--- src/rtl/priority_encoder_queue.sv ---
// priority_encoder_queue: captures one-cycle request pulses into sticky
// pending bits. It presents the highest-index pending request as a W-bit
// code over a valid/ready handshake and clears that bit when the code is
// accepted. The enable input gates capture, transfer and presentation.
module priority_encoder_queue #(
  parameter int W = 2
) (
  input  logic              clk,
  input  logic              rst_n,
  input  logic              en,
  input  logic [2**W-1:0]   req,
  input  logic              ready,
  output logic              valid,
  output logic [W-1:0]      code,
  output logic [2**W-1:0]   pending
);

  localparam int N = 2**W;

  logic          fire;
  logic [N-1:0]  clr;
  logic [N-1:0]  pending_n;

  // Index of the highest set bit, or 0 when nothing is set.
  function automatic logic [W-1:0] hi_index(input logic [N-1:0] v);
    logic [W-1:0] idx;
    idx = '0;
    for (int i = 0; i < N; i++) begin
      if (v[i]) idx = W'(i);
    end
    return idx;
  endfunction

  // Transfer decode and next pending set; a new request on the bit being
  // cleared in the same cycle wins, so that event is presented again.
  always_comb begin
    fire      = valid & ready & en;
    clr       = '0;
    if (fire) clr = N'(1) << code;
    pending_n = (pending & ~clr) | (en ? req : '0);
  end

  // Pending bits and output slot. A held code is never preempted. With
  // enable low the slot is emptied and pending is frozen, so the code is
  // reselected from pending when enable returns.
  always_ff @(posedge clk) begin
    if (!rst_n) begin
      pending <= '0;
      valid   <= 1'b0;
      code    <= '0;
    end else if (en) begin
      pending <= pending_n;
      if (!valid || fire) begin
        valid <= |pending_n;
        code  <= hi_index(pending_n);
      end
    end else begin
      valid <= 1'b0;
      code  <= '0;
    end
  end

endmodule

--- config.mk ---
export PLATFORM = asap7
export DESIGN_NAME = priority_encoder_queue
export DESIGN_NICKNAME = d
export VERILOG_FILES = /design/src/rtl/priority_encoder_queue.sv
export SDC_FILE = /design/constraint.sdc
export NUM_CORES = 1
export LEC_CHECK = 0
export BUFFER_PORTS_ARGS = -buffer_cell BUFx2_ASAP7_75t_R
export CORE_AREA = 1.2 1.2 5.3 5.5
export CORNER = BC
export CTS_CLUSTER_SIZE = 30
export DETAILED_ROUTE_END_ITERATION = 10
export DIE_AREA = 0 0 6.5 6.7
export PLACE_DENSITY = 0.54
export SYNTH_ARGS = -nofsm -noshare
export SYNTH_HDL_FRONTEND = slang
export SYNTH_SLANG_ARGS = --single-unit
--- constraint.sdc ---
# times in ps, capacitances in fF
create_clock -name clk -period 240 [get_ports clk]
set_clock_uncertainty 20 [all_clocks]
set_input_delay 24 -clock clk [delete_from_list [all_inputs] [get_ports clk]]
set_output_delay 24 -clock clk [all_outputs]
set_load 2 [all_outputs]
# Word level (Yosys, flattened, before mapping)
# Cells that the tools add are included.
# totals
regBits,7
wordCells,18
output_inout_bits,7
# classes
muxes,5
bitwise_logic,5
reduce_logical,4
shifts,1
# ops
operator,n
4-bit two-way mux,2
4-bit bitwise AND,1
2-bit two-way mux,2
4-bit NOT,1
4-bit OR,1
4-bit OR reduction,1
"1-bit by 2-bit << shifter with 4-bit output, first input constant",1
1-bit bitwise AND,2
2-bit AND reduction,1
1-bit zero test,1
1-bit logical OR,1
1-bit two-way mux,1

# Logic depth before layout (Yosys ltp)
# Gate-level depths: netlist (run 1).
# logic_depth
ltp_word,9
mapped_depth,5
ltp_nobuf,5

# Worst setup path before layout (run 1)
# No wires, ideal clock.
# synth_timing
path_kind,flip-flop to flip-flop
startpoint,reg valid
endpoint,reg code[1]
t_arrival_ps,139.7
slack_ps,70.2
t_required_ps,209.9
period_less_slack_ps,169.8
stages_incl_launch_ff,6
setup_ps,10.1
path_buffers,0
path_cell_list,DFFHQNx1 -> INVx2 -> AND4x2 -> OAI21x1 -> OR3x1 -> OA211x2
# synth_between
elab_chain_len,8
word_cells_on_any_way,10
# synth_rtl
item,line,source
from (decl),13,"output logic valid,"
from (signal assigned),54,valid <= |pending_n;
1-bit bitwise AND (2 in series),37,fire = valid & ready & en;
4-bit two-way mux,39,if (fire) clr = N'(1) << code;
4-bit NOT,40,pending_n = (pending & ~clr) | (en ? req : '0);
4-bit bitwise AND,40,
4-bit OR,40,
2-bit two-way mux (2 in series),29,if (v[i]) idx = W'(i);
to (signal assigned),55,code <= hi_index(pending_n);
to (decl),14,"output logic [W-1:0] code,"
# Several ways; a longest one is shown, not always the timed one.
# A chain may end at the register's enable or synchronous reset.

# Worst setup path after layout (run 1)
# layout_timing
startpoint,reg code[0]
endpoint,reg code[1]
# layout_between
elab_chain_len,7
# layout_rtl
item,line
1-bit by 2-bit << shifter with 4-bit output (*),39
4-bit two-way mux (*),39
4-bit NOT (*),40
4-bit bitwise AND (*),40
4-bit OR (*),40
2-bit two-way mux,29
2-bit two-way mux (*),29
# Mark *: on every way between the ends. The rest lies on a longest branch, timed or not.

==> impl_metrics.yaml, run 1 <==
outcome:
  status: "complete, no violations"
grt:
  grt_pass1_wl_um: 172
  grt_pass1_vias: 426
  gr-total-overflow: 0
  use_m3_pct: 6.48
  grt_most_used_layer: "M3"
  grtUsagem2_pct: 5.65
  grt_start_max_net_pins: 9
  grt_util_m4_pct: 1.84
  grtUsageTotal_pct: 3.35
cts:
  tritoncts: "built"
  clock_latency_ps: 27
  root_buffer: "BUFx2"
  cts_sinks: 7
  clock_path_buffers: 2
  cts_setup_buffers: 0
  clk_pin_slew_ps: 11
  cts_buffers: 3
  cts.htree.levels: 1
synthesis:
  synth_seq_area_share_pct: 39.8
  synth_top_flop_cell: "DFFHQNx1"
  synth_seq_cells: 7
  synth-async-reset-ratio_pct: 0
  avgSynthCellArea_sq_um: 0.132
  synthCells: 39
  ys_warn_count: 1
  synth.most_common_cell: "DFFHQNx1"
  synth_top_area_share_pct: 39.8
  synth.largest_area_cell: "DFFHQNx1"
  ys_types: 14
  ys_top_cells_by_area: "DFFHQNx1 40%, AND2x2 8.5%, AOI22x1 8.5%, OA211x2 6.8%, OAI21x1 6.8%"
  synth_area_sq_um: 5.13
  syn_nets: 47
  synth_commonest_cells: "7 x DFFHQNx1, 6 x INVx1, 5 x AND2x2"
setup_path:
  cp_data_arrival_time_ps: 174
  crit_type: "reg2reg"
  crit_path_max_fanout: 4
  critPathLaunchType: "register"
  worstSetupEndpointType: "register"
  cp_data_required_time_ps: 245
drt:
  post_drt_wl_per_cell_um: 1.18
  drt_iter0_markers: 2
  via_per_inst: 4.86
  wl_m4_um: 7
  finalWirelength_um: 103
  dr_total_vias: 423
  m2_length_um: 36
  first_pass_iters: 2
  ant_nets: 0
  drc: 0
  wl_m3_um: 49
sta:
  fin_setup_tns_ps: 0
  setup_viol: 0
  period_minus_slack_ps: 168
  period_share_pct: 70.2
  rsz0062_at_grt: "false"
  drv_slew: 0
  max_freq_mhz: 5940
  hold_viol: 0
  worstMarginPinSlew_ps: 41.6
  max-slew-margin-rel_pct: 87.0
floorplanning:
  chipWidth_um: 6.50
  ios: 15
  die_h_um: 6.70
  die-area_sq_um: 43.6
  coreArea_sq_um: 16.4
  start_util_pct: 31.3
  rows: 15
final_layout:
  diodes: 0
  area_growth_pct: 41.2
  multi_input_area_sq_um: 2.51
  fillers: 96
  design_area_sq_um: 7.25
  regArea_sq_um: 2.04
  drive_gt1_share_pct: 59.6
  layout.nets: 66
placed_design:
  gp_congestion: 0.448
  placedInstanceArea_sq_um: 6.88
  numPortBuffers: 14
  dpl.hpwl_um: 82.1
min_path:
  hold_path.class: "in2reg"
pwr:
  power.density_nw_per_um2: 16600
  ir_worst_vdd_mv: 2.13
  p_leak_nw: 3.74
  totalPowerFinal_w: 0.000121
job:
  maxCapViolations: 0
[worst max-delay path, stage by stage, from the launching register on]
cell and delay, ps:
DFFHQNx1 52, INVx2 12, AOI22x1 14, OAI21x1 15
OR3x1 25, OA211x2 27
[cells by family after synthesis]
group	Yosys count	synth area share, %
buffers and inverters	10	11.4
AO/OA/AOI/OAI	14	34.1
flip-flops	7	39.8
AND/OR/NAND/NOR	8	14.8
[routing by layer]
layer / up-vias / part of all wire, %
M1: 168 / -
M2: 215 / 35
M3: 25 / 48
M4: 15 / 6.8
M5: 0 / 7.8
M6: 0 / 0
M7: - / 0
[state kept, by name, indices dropped and copies added (netlist names)]
register and flops:
pending 4, code 2, valid 1
[placed cells by master, fill, tap and decap left out]
cell type / n
AO21x1: 2
AOI22x1: 3
AND4x2: 2
OA211x2: 3
OAI21x1: 3
OA21x2: 1
INVx2: 3
DFFHQNx1: 7
BUFx2: 19
OR3x1: 1
INVx1: 6
AND2x2: 5
OA31x2: 1
AOI21x1: 1
[area by class of cell]
type	instances	share of cell area, %
clock buffers	4	4.02
well taps	30	12.1
inverters	9	6.04
multi-input cells	22	34.6
flip-flops and latches	7	28.2
repair buffers	15	15.1
[metrics by stage]
step / utilization (%) / setup slack, ps / hold slack (ps) / cells
floorplan: - / 70.2 / 6.95 / 39
global placement: 42.0 / 66.2 / 23.5 / 82
detailed placement: 42.0 / 66.9 / 23.8 / 82
CTS: 44.2 / 71.1 / 5.15 / 87
global route: 44.2 / 66.0 / 4.97 / 87
finish: 44.2 / 71.6 / 5.41 / 87
[report_power, final]
group          switching [W]  internal [W]  total [W]  leakage (nW)
logic              0.0000153     0.0000150  0.0000303          2.44
registers         0.00000336     0.0000485  0.0000518          1.12
clock network      0.0000165     0.0000219  0.0000384         0.174
[worst paths after layout]
| path | start | to | slack [ps] | depth (start not counted) |
|---|---|---|---|---|
| worst max-delay path | code[0] | code[1] | 72 | 5 |
| worst min register to register | pending[3] | pending[3] | 33 | 2 |
| worst max register to register | code[0] | code[1] | 72 | 5 |
| worst min-delay path | req[0] | pending[0] | 5 | 3 |
[what timing repair did]
action	in CTS	in global routing
endpoints found under the setup margin	0	0
resized for setup	0	0
hold buffers	1	0
hold endpoints to repair	4	0
No activity file was read; power rests on OpenSTA's default activity.
==> run 2: changes to the inputs <==
--- a/config.mk
+++ b/config.mk
@@ -11,7 +11,7 @@
 export CTS_CLUSTER_SIZE = 30
 export DETAILED_ROUTE_END_ITERATION = 10
 export DIE_AREA = 0 0 6.5 6.7
-export PLACE_DENSITY = 0.54
+export PLACE_DENSITY = 0.56
 export SYNTH_ARGS = -nofsm -noshare
 export SYNTH_HDL_FRONTEND = slang
 export SYNTH_SLANG_ARGS = --single-unit
==> constraint.sdc (replaced) <==
# times in ps, capacitances in fF
create_clock -name clk -period 145 [get_ports clk]
set_clock_uncertainty 20 [all_clocks]
set_input_delay 14.5 -clock clk [delete_from_list [all_inputs] [get_ports clk]]
set_output_delay 14.5 -clock clk [all_outputs]
set_load 2 [all_outputs]
==> run 2 against run 1 <==
Net effect:
- the run now ends with setup timing unresolved
- non-clock buffer count is 10 higher
- routed wire length increased by 5.8%
- first-iteration DRC count rose to 4.0 times the previous value
- sequential share of layout area is 3.6 points lower
- combinational power is 120% higher
- maximum frequency grew 2.8%
- cell count is 11% higher
- worst setup slack worse by 90 ps
- critical path depth did not move
- design area grew 14%
- die area is the same
- global-route usage up 0.12 points
==> impl_metrics.yaml, run 2 (synthesis results as in run 1) <==
setup_path:
  worst_path_max_delay_cell: "DFFHQNx1"
  worst_r2r_path_depth: 5
  worstSetupEndpointType: "register"
  regToRegSetupSlack_ps: -19
  path_cells: "INVx2 > AND4x2 > OAI21x1 > OR3x1 > OA211x2"
  timing.rr.start: "valid"
  critPathLaunchType: "register"
  cp_data_required_time_ps: 150
  crit_type: "reg2reg"
  reg2reg_to: "code[1]"
  cp_data_arrival_time_ps: 169
  crit_path_max_fanout: 3
  cp_slowest_stage_delay_ps: 40
sta:
  fin_ws_ps: -18.8
  period_share_pct: 113
  rsz0062_at_grt: "true"
  max-slew-margin-rel_pct: 90.5
  setup_viol: 4
  hold_viol: 0
  max_freq_mhz: 6110
  worstMarginPinSlew_ps: 30.5
  period_minus_slack_ps: 164
  drv_slew: 0
cts:
  clk_pin_slew_ps: 11
  tritoncts: "built"
  clock_path_buffers: 2
  root_buffer: "BUFx2"
  cts.htree.levels: 1
  cts_sinks: 7
  clock_latency_ps: 27
  cts_buffers: 3
pwr:
  ir_worst_vdd_mv: 4.07
  power.density_nw_per_um2: 26000
  p_leak_nw: 4.74
grt:
  grt_pass1_wl_um: 184
  grt_pass1_vias: 467
  grtUsageTotal_pct: 3.47
  grt_util_m4_pct: 1.75
  grt_start_max_net_pins: 6
  gr-total-overflow: 0
  grt_most_used_layer: "M3"
  use_m3_pct: 6.71
  grtUsagem2_pct: 6.15
floorplanning:
  die_h_um: 6.70
  start_util_pct: 31.3
  coreArea_sq_um: 16.4
  rows: 15
  die-area_sq_um: 43.6
  chipWidth_um: 6.50
  ios: 15
final_layout:
  drive_gt1_share_pct: 67.2
  layout.nets: 76
  largest_register: "pending"
  diodes: 0
  final_common_cell: "BUFx2"
  final_core_util_pct: 50.6
  final_cell_mix: "20 x BUFx2, 7 x DFFHQNx1, 7 x BUFx3"
  fin_cells: 97
  area_growth_pct: 61.7
  largest_register_ffs: 4
  reg.largest.list: "pending: 4 flops, code: 2 flops, valid: 1 flops"
drt:
  drc: 0
  finalWirelength_um: 109
  post_drt_wl_per_cell_um: 1.12
  first_pass_iters: 2
  dr_total_vias: 449
  ant_nets: 0
  via_per_inst: 4.63
  drt_iter0_markers: 8
placed_design:
  place_worst_setup_slack_ps: -22.4
  dp_cells: 90
  gp_congestion: 0.457
  numPortBuffers: 14
  dpl.hpwl_um: 94.3
outcome:
  violations: "setup timing"
  status: "complete, but fails checks"
min_path:
  hold_path.class: "in2reg"
  min_from: "req[3]"
  min_to: "pending[3]"
  hold_depth: 5
job:
  maxCapViolations: 0
## run 2: cell types whose count changed in the layout (fill, tap and decap cells not counted), sizes merged
cell	previous run	this run
BUF	19	29
## run 2: cell type report
class / count / area, sq um
timing repair buffer: 25 / 2.07
sequential: 7 / 2.04
fill: 108 / 8.11
inverter: 9 / 0.452
tap: 30 / 0.875
multi-input combinational: 22 / 2.57
clock buffer: 4 / 0.292
## run 2: how the worst max path moves through the flow
stage / start / endpoint / slack [ps] / depth (start not counted)
final: valid / code[1] / -19 / 5
after global routing: valid / code[1] / -22 / 5
after detailed placement: valid / code[1] / -22 / 5
after CTS: valid / code[1] / -16 / 5
after global placement: valid / code[1] / -21 / 5
after floorplan: valid / code[1] / -25 / 5
## run 2: what timing repair did
action	4_1_cts	5_1_grt
endpoints found under the hold margin	5	0
hold buffers	3	0
pin swaps	3	4
gates resized for setup	3	2
setup endpoints to repair	4	8
setup buffers	2	1
## run 2: through the flow
step | instance area (sq um) | power (W) | hold slack, ps | setup TNS, ps
CTS | 8.46 | 0.000219 | 7.17 | -46.7
detailed placement | 7.64 | 0.000149 | 14.5 | -54.1
global route | 8.30 | 0.000223 | 7.45 | -55.8
floorplan | 5.13 | 0.000124 | -2.55 | -55.6
global placement | 7.64 | 0.000149 | 14.4 | -51.0
finish | 8.30 | 0.000215 | 7.07 | -41.7
## run 2: worst max-delay path: cells and delay by family (launching register included)
kind / cells / cell delay, ps
AO/OA/AOI/OAI: 2 / 37
flip-flops: 1 / 40
AND/OR/NAND/NOR: 2 / 54
buffers and inverters: 1 / 10
## run 2: routing by layer
| metal | vias up | part of all wire [%] | routed length, um |
|---|---|---|---|
| M1 | 188 | - | - |
| M2 | 221 | 36 | 39 |
| M3 | 26 | 46 | 50 |
| M4 | 14 | 9.2 | 10 |
| M5 | 0 | 8.3 | 9 |
| M6 | 0 | 0 | 0 |
| M7 | - | 0 | 0 |
## run 2: power breakdown
part,switching [W],internal [W],leakage [nW]
Clock,0.0000279,0.0000363,0.174
Combinational,0.0000297,0.0000370,3.45
Sequential,0.00000438,0.0000802,1.12
Total,0.0000620,0.000153,4.74
==> run 3: changes to the inputs <==
--- a/config.mk
+++ b/config.mk
@@ -11,7 +11,7 @@
 export CTS_CLUSTER_SIZE = 30
 export DETAILED_ROUTE_END_ITERATION = 10
 export DIE_AREA = 0 0 6.5 6.7
-export PLACE_DENSITY = 0.56
+export PLACE_DENSITY = 0.54
 export SYNTH_ARGS = -nofsm -noshare
 export SYNTH_HDL_FRONTEND = slang
 export SYNTH_SLANG_ARGS = --single-unit
==> constraint.sdc (replaced) <==
# times in ps, capacitances in fF
create_clock -name clk -period 190 [get_ports clk]
set_clock_uncertainty 20 [all_clocks]
set_input_delay 19 -clock clk [delete_from_list [all_inputs] [get_ports clk]]
set_output_delay 19 -clock clk [all_outputs]
set_load 2 [all_outputs]
==> run 3 against run 2 <==
Net effect:
- first-iteration DRC count is 75% lower
- the run now ends clean
- register-to-register slack gained 43 ps
- global-route usage is 0.36 points lower
- critical path depth is the same
- routed wire length shrank 10%
- non-clock buffer count down 7
- worst setup slack improved by 43 ps
- clock-buffer cell count unchanged
- sequential power decreased by 23%
- sequential share of layout area up 2.7 points
- power shrank 29%
==> impl_metrics.yaml, run 3 (synthesis results as in run 1) <==
final_layout:
  fin_cells: 90
  largest_register_ffs: 4
  final_cell_mix: "21 x BUFx2, 7 x DFFHQNx1, 6 x INVx1"
  final_common_cell: "BUFx2"
  regArea_sq_um: 2.04
  layout.nets: 69
  drive_gt1_share_pct: 61.7
  diodes: 0
  largest_register: "pending"
  reg.largest.list: "pending: 4 flops, code: 2 flops, valid: 1 flops"
  multi_input_area_sq_um: 2.51
  area_growth_pct: 45.7
  fillers: 91
setup_path:
  worstSetupEndpointType: "register"
  crit_path_max_fanout: 3
  critPathLaunchType: "register"
  path_buf_inv: 1
  path_cells: "INVx2 > AND4x2 > OAI21x1 > OR3x1 > OA211x2"
  critical_path.top_delay_family: "simple AND/OR/NAND/NOR gates"
  cp_slowest_stage_delay_ps: 40
  cp_data_arrival_time_ps: 172
  crit_type: "reg2reg"
  worst_path_max_delay_cell: "DFFHQNx1"
  cp_data_required_time_ps: 195
cts:
  tritoncts: "built"
  clock_path_buffers: 2
  clock_latency_ps: 27
  cts_sinks: 7
  cts_setup_buffers: 0
  cts_resized: 0
  cts_hold_buffers: 2
  cts_buffers: 3
  cts.htree.levels: 1
  clk_pin_slew_ps: 11
  root_buffer: "BUFx2"
drt:
  first_pass_iters: 2
  dr.max_layer_used: "M5"
  via_per_inst: 4.51
  m2_length_um: 38
  post_drt_wl_per_cell_um: 1.09
  dr_total_vias: 406
  ant_nets: 0
  wl_m3_um: 43
  finalWirelength_um: 98
  wl_m4_um: 10
  drc: 0
  drt_iter0_markers: 2
grt:
  grt_start_max_net_pins: 9
  grt_pass1_wl_um: 165
  grt_pass1_vias: 427
  gr-total-overflow: 0
  grtUsageTotal_pct: 3.11
floorplanning:
  die-area_sq_um: 43.6
  rows: 15
  chipWidth_um: 6.50
  die_h_um: 6.70
  start_util_pct: 31.3
  ios: 15
  coreArea_sq_um: 16.4
placed_design:
  gp_congestion: 0.449
  dp_cells: 83
  dpl.hpwl_um: 84
  numPortBuffers: 14
outcome:
  status: "complete, no violations"
min_path:
  hold_path.class: "in2reg"
pwr:
  p_leak_nw: 3.94
  power.density_nw_per_um2: 20500
  ir_worst_vdd_mv: 4.81
sta:
  fin_setup_tns_ps: 0
  period_share_pct: 87.5
  rsz0062_at_grt: "false"
  period_minus_slack_ps: 166
  drv_slew: 0
  max_freq_mhz: 6020
  setup_viol: 0
  hold_viol: 0
  worstMarginPinSlew_ps: 30.3
  max-slew-margin-rel_pct: 90.5
job:
  maxCapViolations: 0
run 3: cell types whose count changed in the layout (fill, tap and decap cells not counted):
cell and delta:
AND2x4 -1, BUFx3 -6, INVx1 +1, BUFx6f -2, AND2x2 +1, BUFx2 +1, INVx2 -1
run 3: worst reg2reg max path: stages, from the launching register on:
cell	delay, ps
DFFHQNx1	40
INVx2	10
AND4x2	30
OAI21x1	13
OR3x1	25
OA211x2	27
run 3: where the power goes:
part           leakage (nW)  internal (W)  switching [W]
sequential             1.12     0.0000612     0.00000377
combinational          2.64     0.0000204      0.0000197
clock                 0.174     0.0000277      0.0000207
total                  3.94      0.000109      0.0000442
run 3: cell type report:
type | instances | area share [%]
well taps | 30 | 11.7
multi-input cells | 22 | 33.5
inverters | 9 | 5.85
flip-flops and latches | 7 | 27.3
clock buffers | 4 | 3.90
repair buffers | 18 | 17.7
run 3: worst paths after layout:
path / startpoint / end / slack [ps] / cells past startpoint
hold reg to reg: pending[3] / pending[3] / 32 / 2
hold / removal: req[3] / pending[3] / 1 / 4
setup / recovery: valid / code[1] / 24 / 5
setup reg to reg: valid / code[1] / 24 / 5
run 3: per-stage QoR:
stage	setup WS (ps)	util [%]	instance area (sq um)	total power (W)	hold WS (ps)
global route	19.3	45.6	7.48	0.000159	2.37
CTS	24.5	45.2	7.41	0.000154	0.507
floorplan	20.2	-	5.13	0.0000944	1.95
global placement	20.4	42.5	6.97	0.000106	18.9
finish	23.8	45.6	7.48	0.000153	1.24
detailed placement	19.1	42.5	6.97	0.000106	18.9
run 3: routing by layer:
| metal | GRT usage, % | up-vias |
|---|---|---|
| M4 | 2.81 | 11 |
| M1 | - | 174 |
| M7 | 0 | - |
| M3 | 6.02 | 20 |
| M6 | 0 | 0 |
| M2 | 5.46 | 201 |
| M5 | 1.03 | 0 |
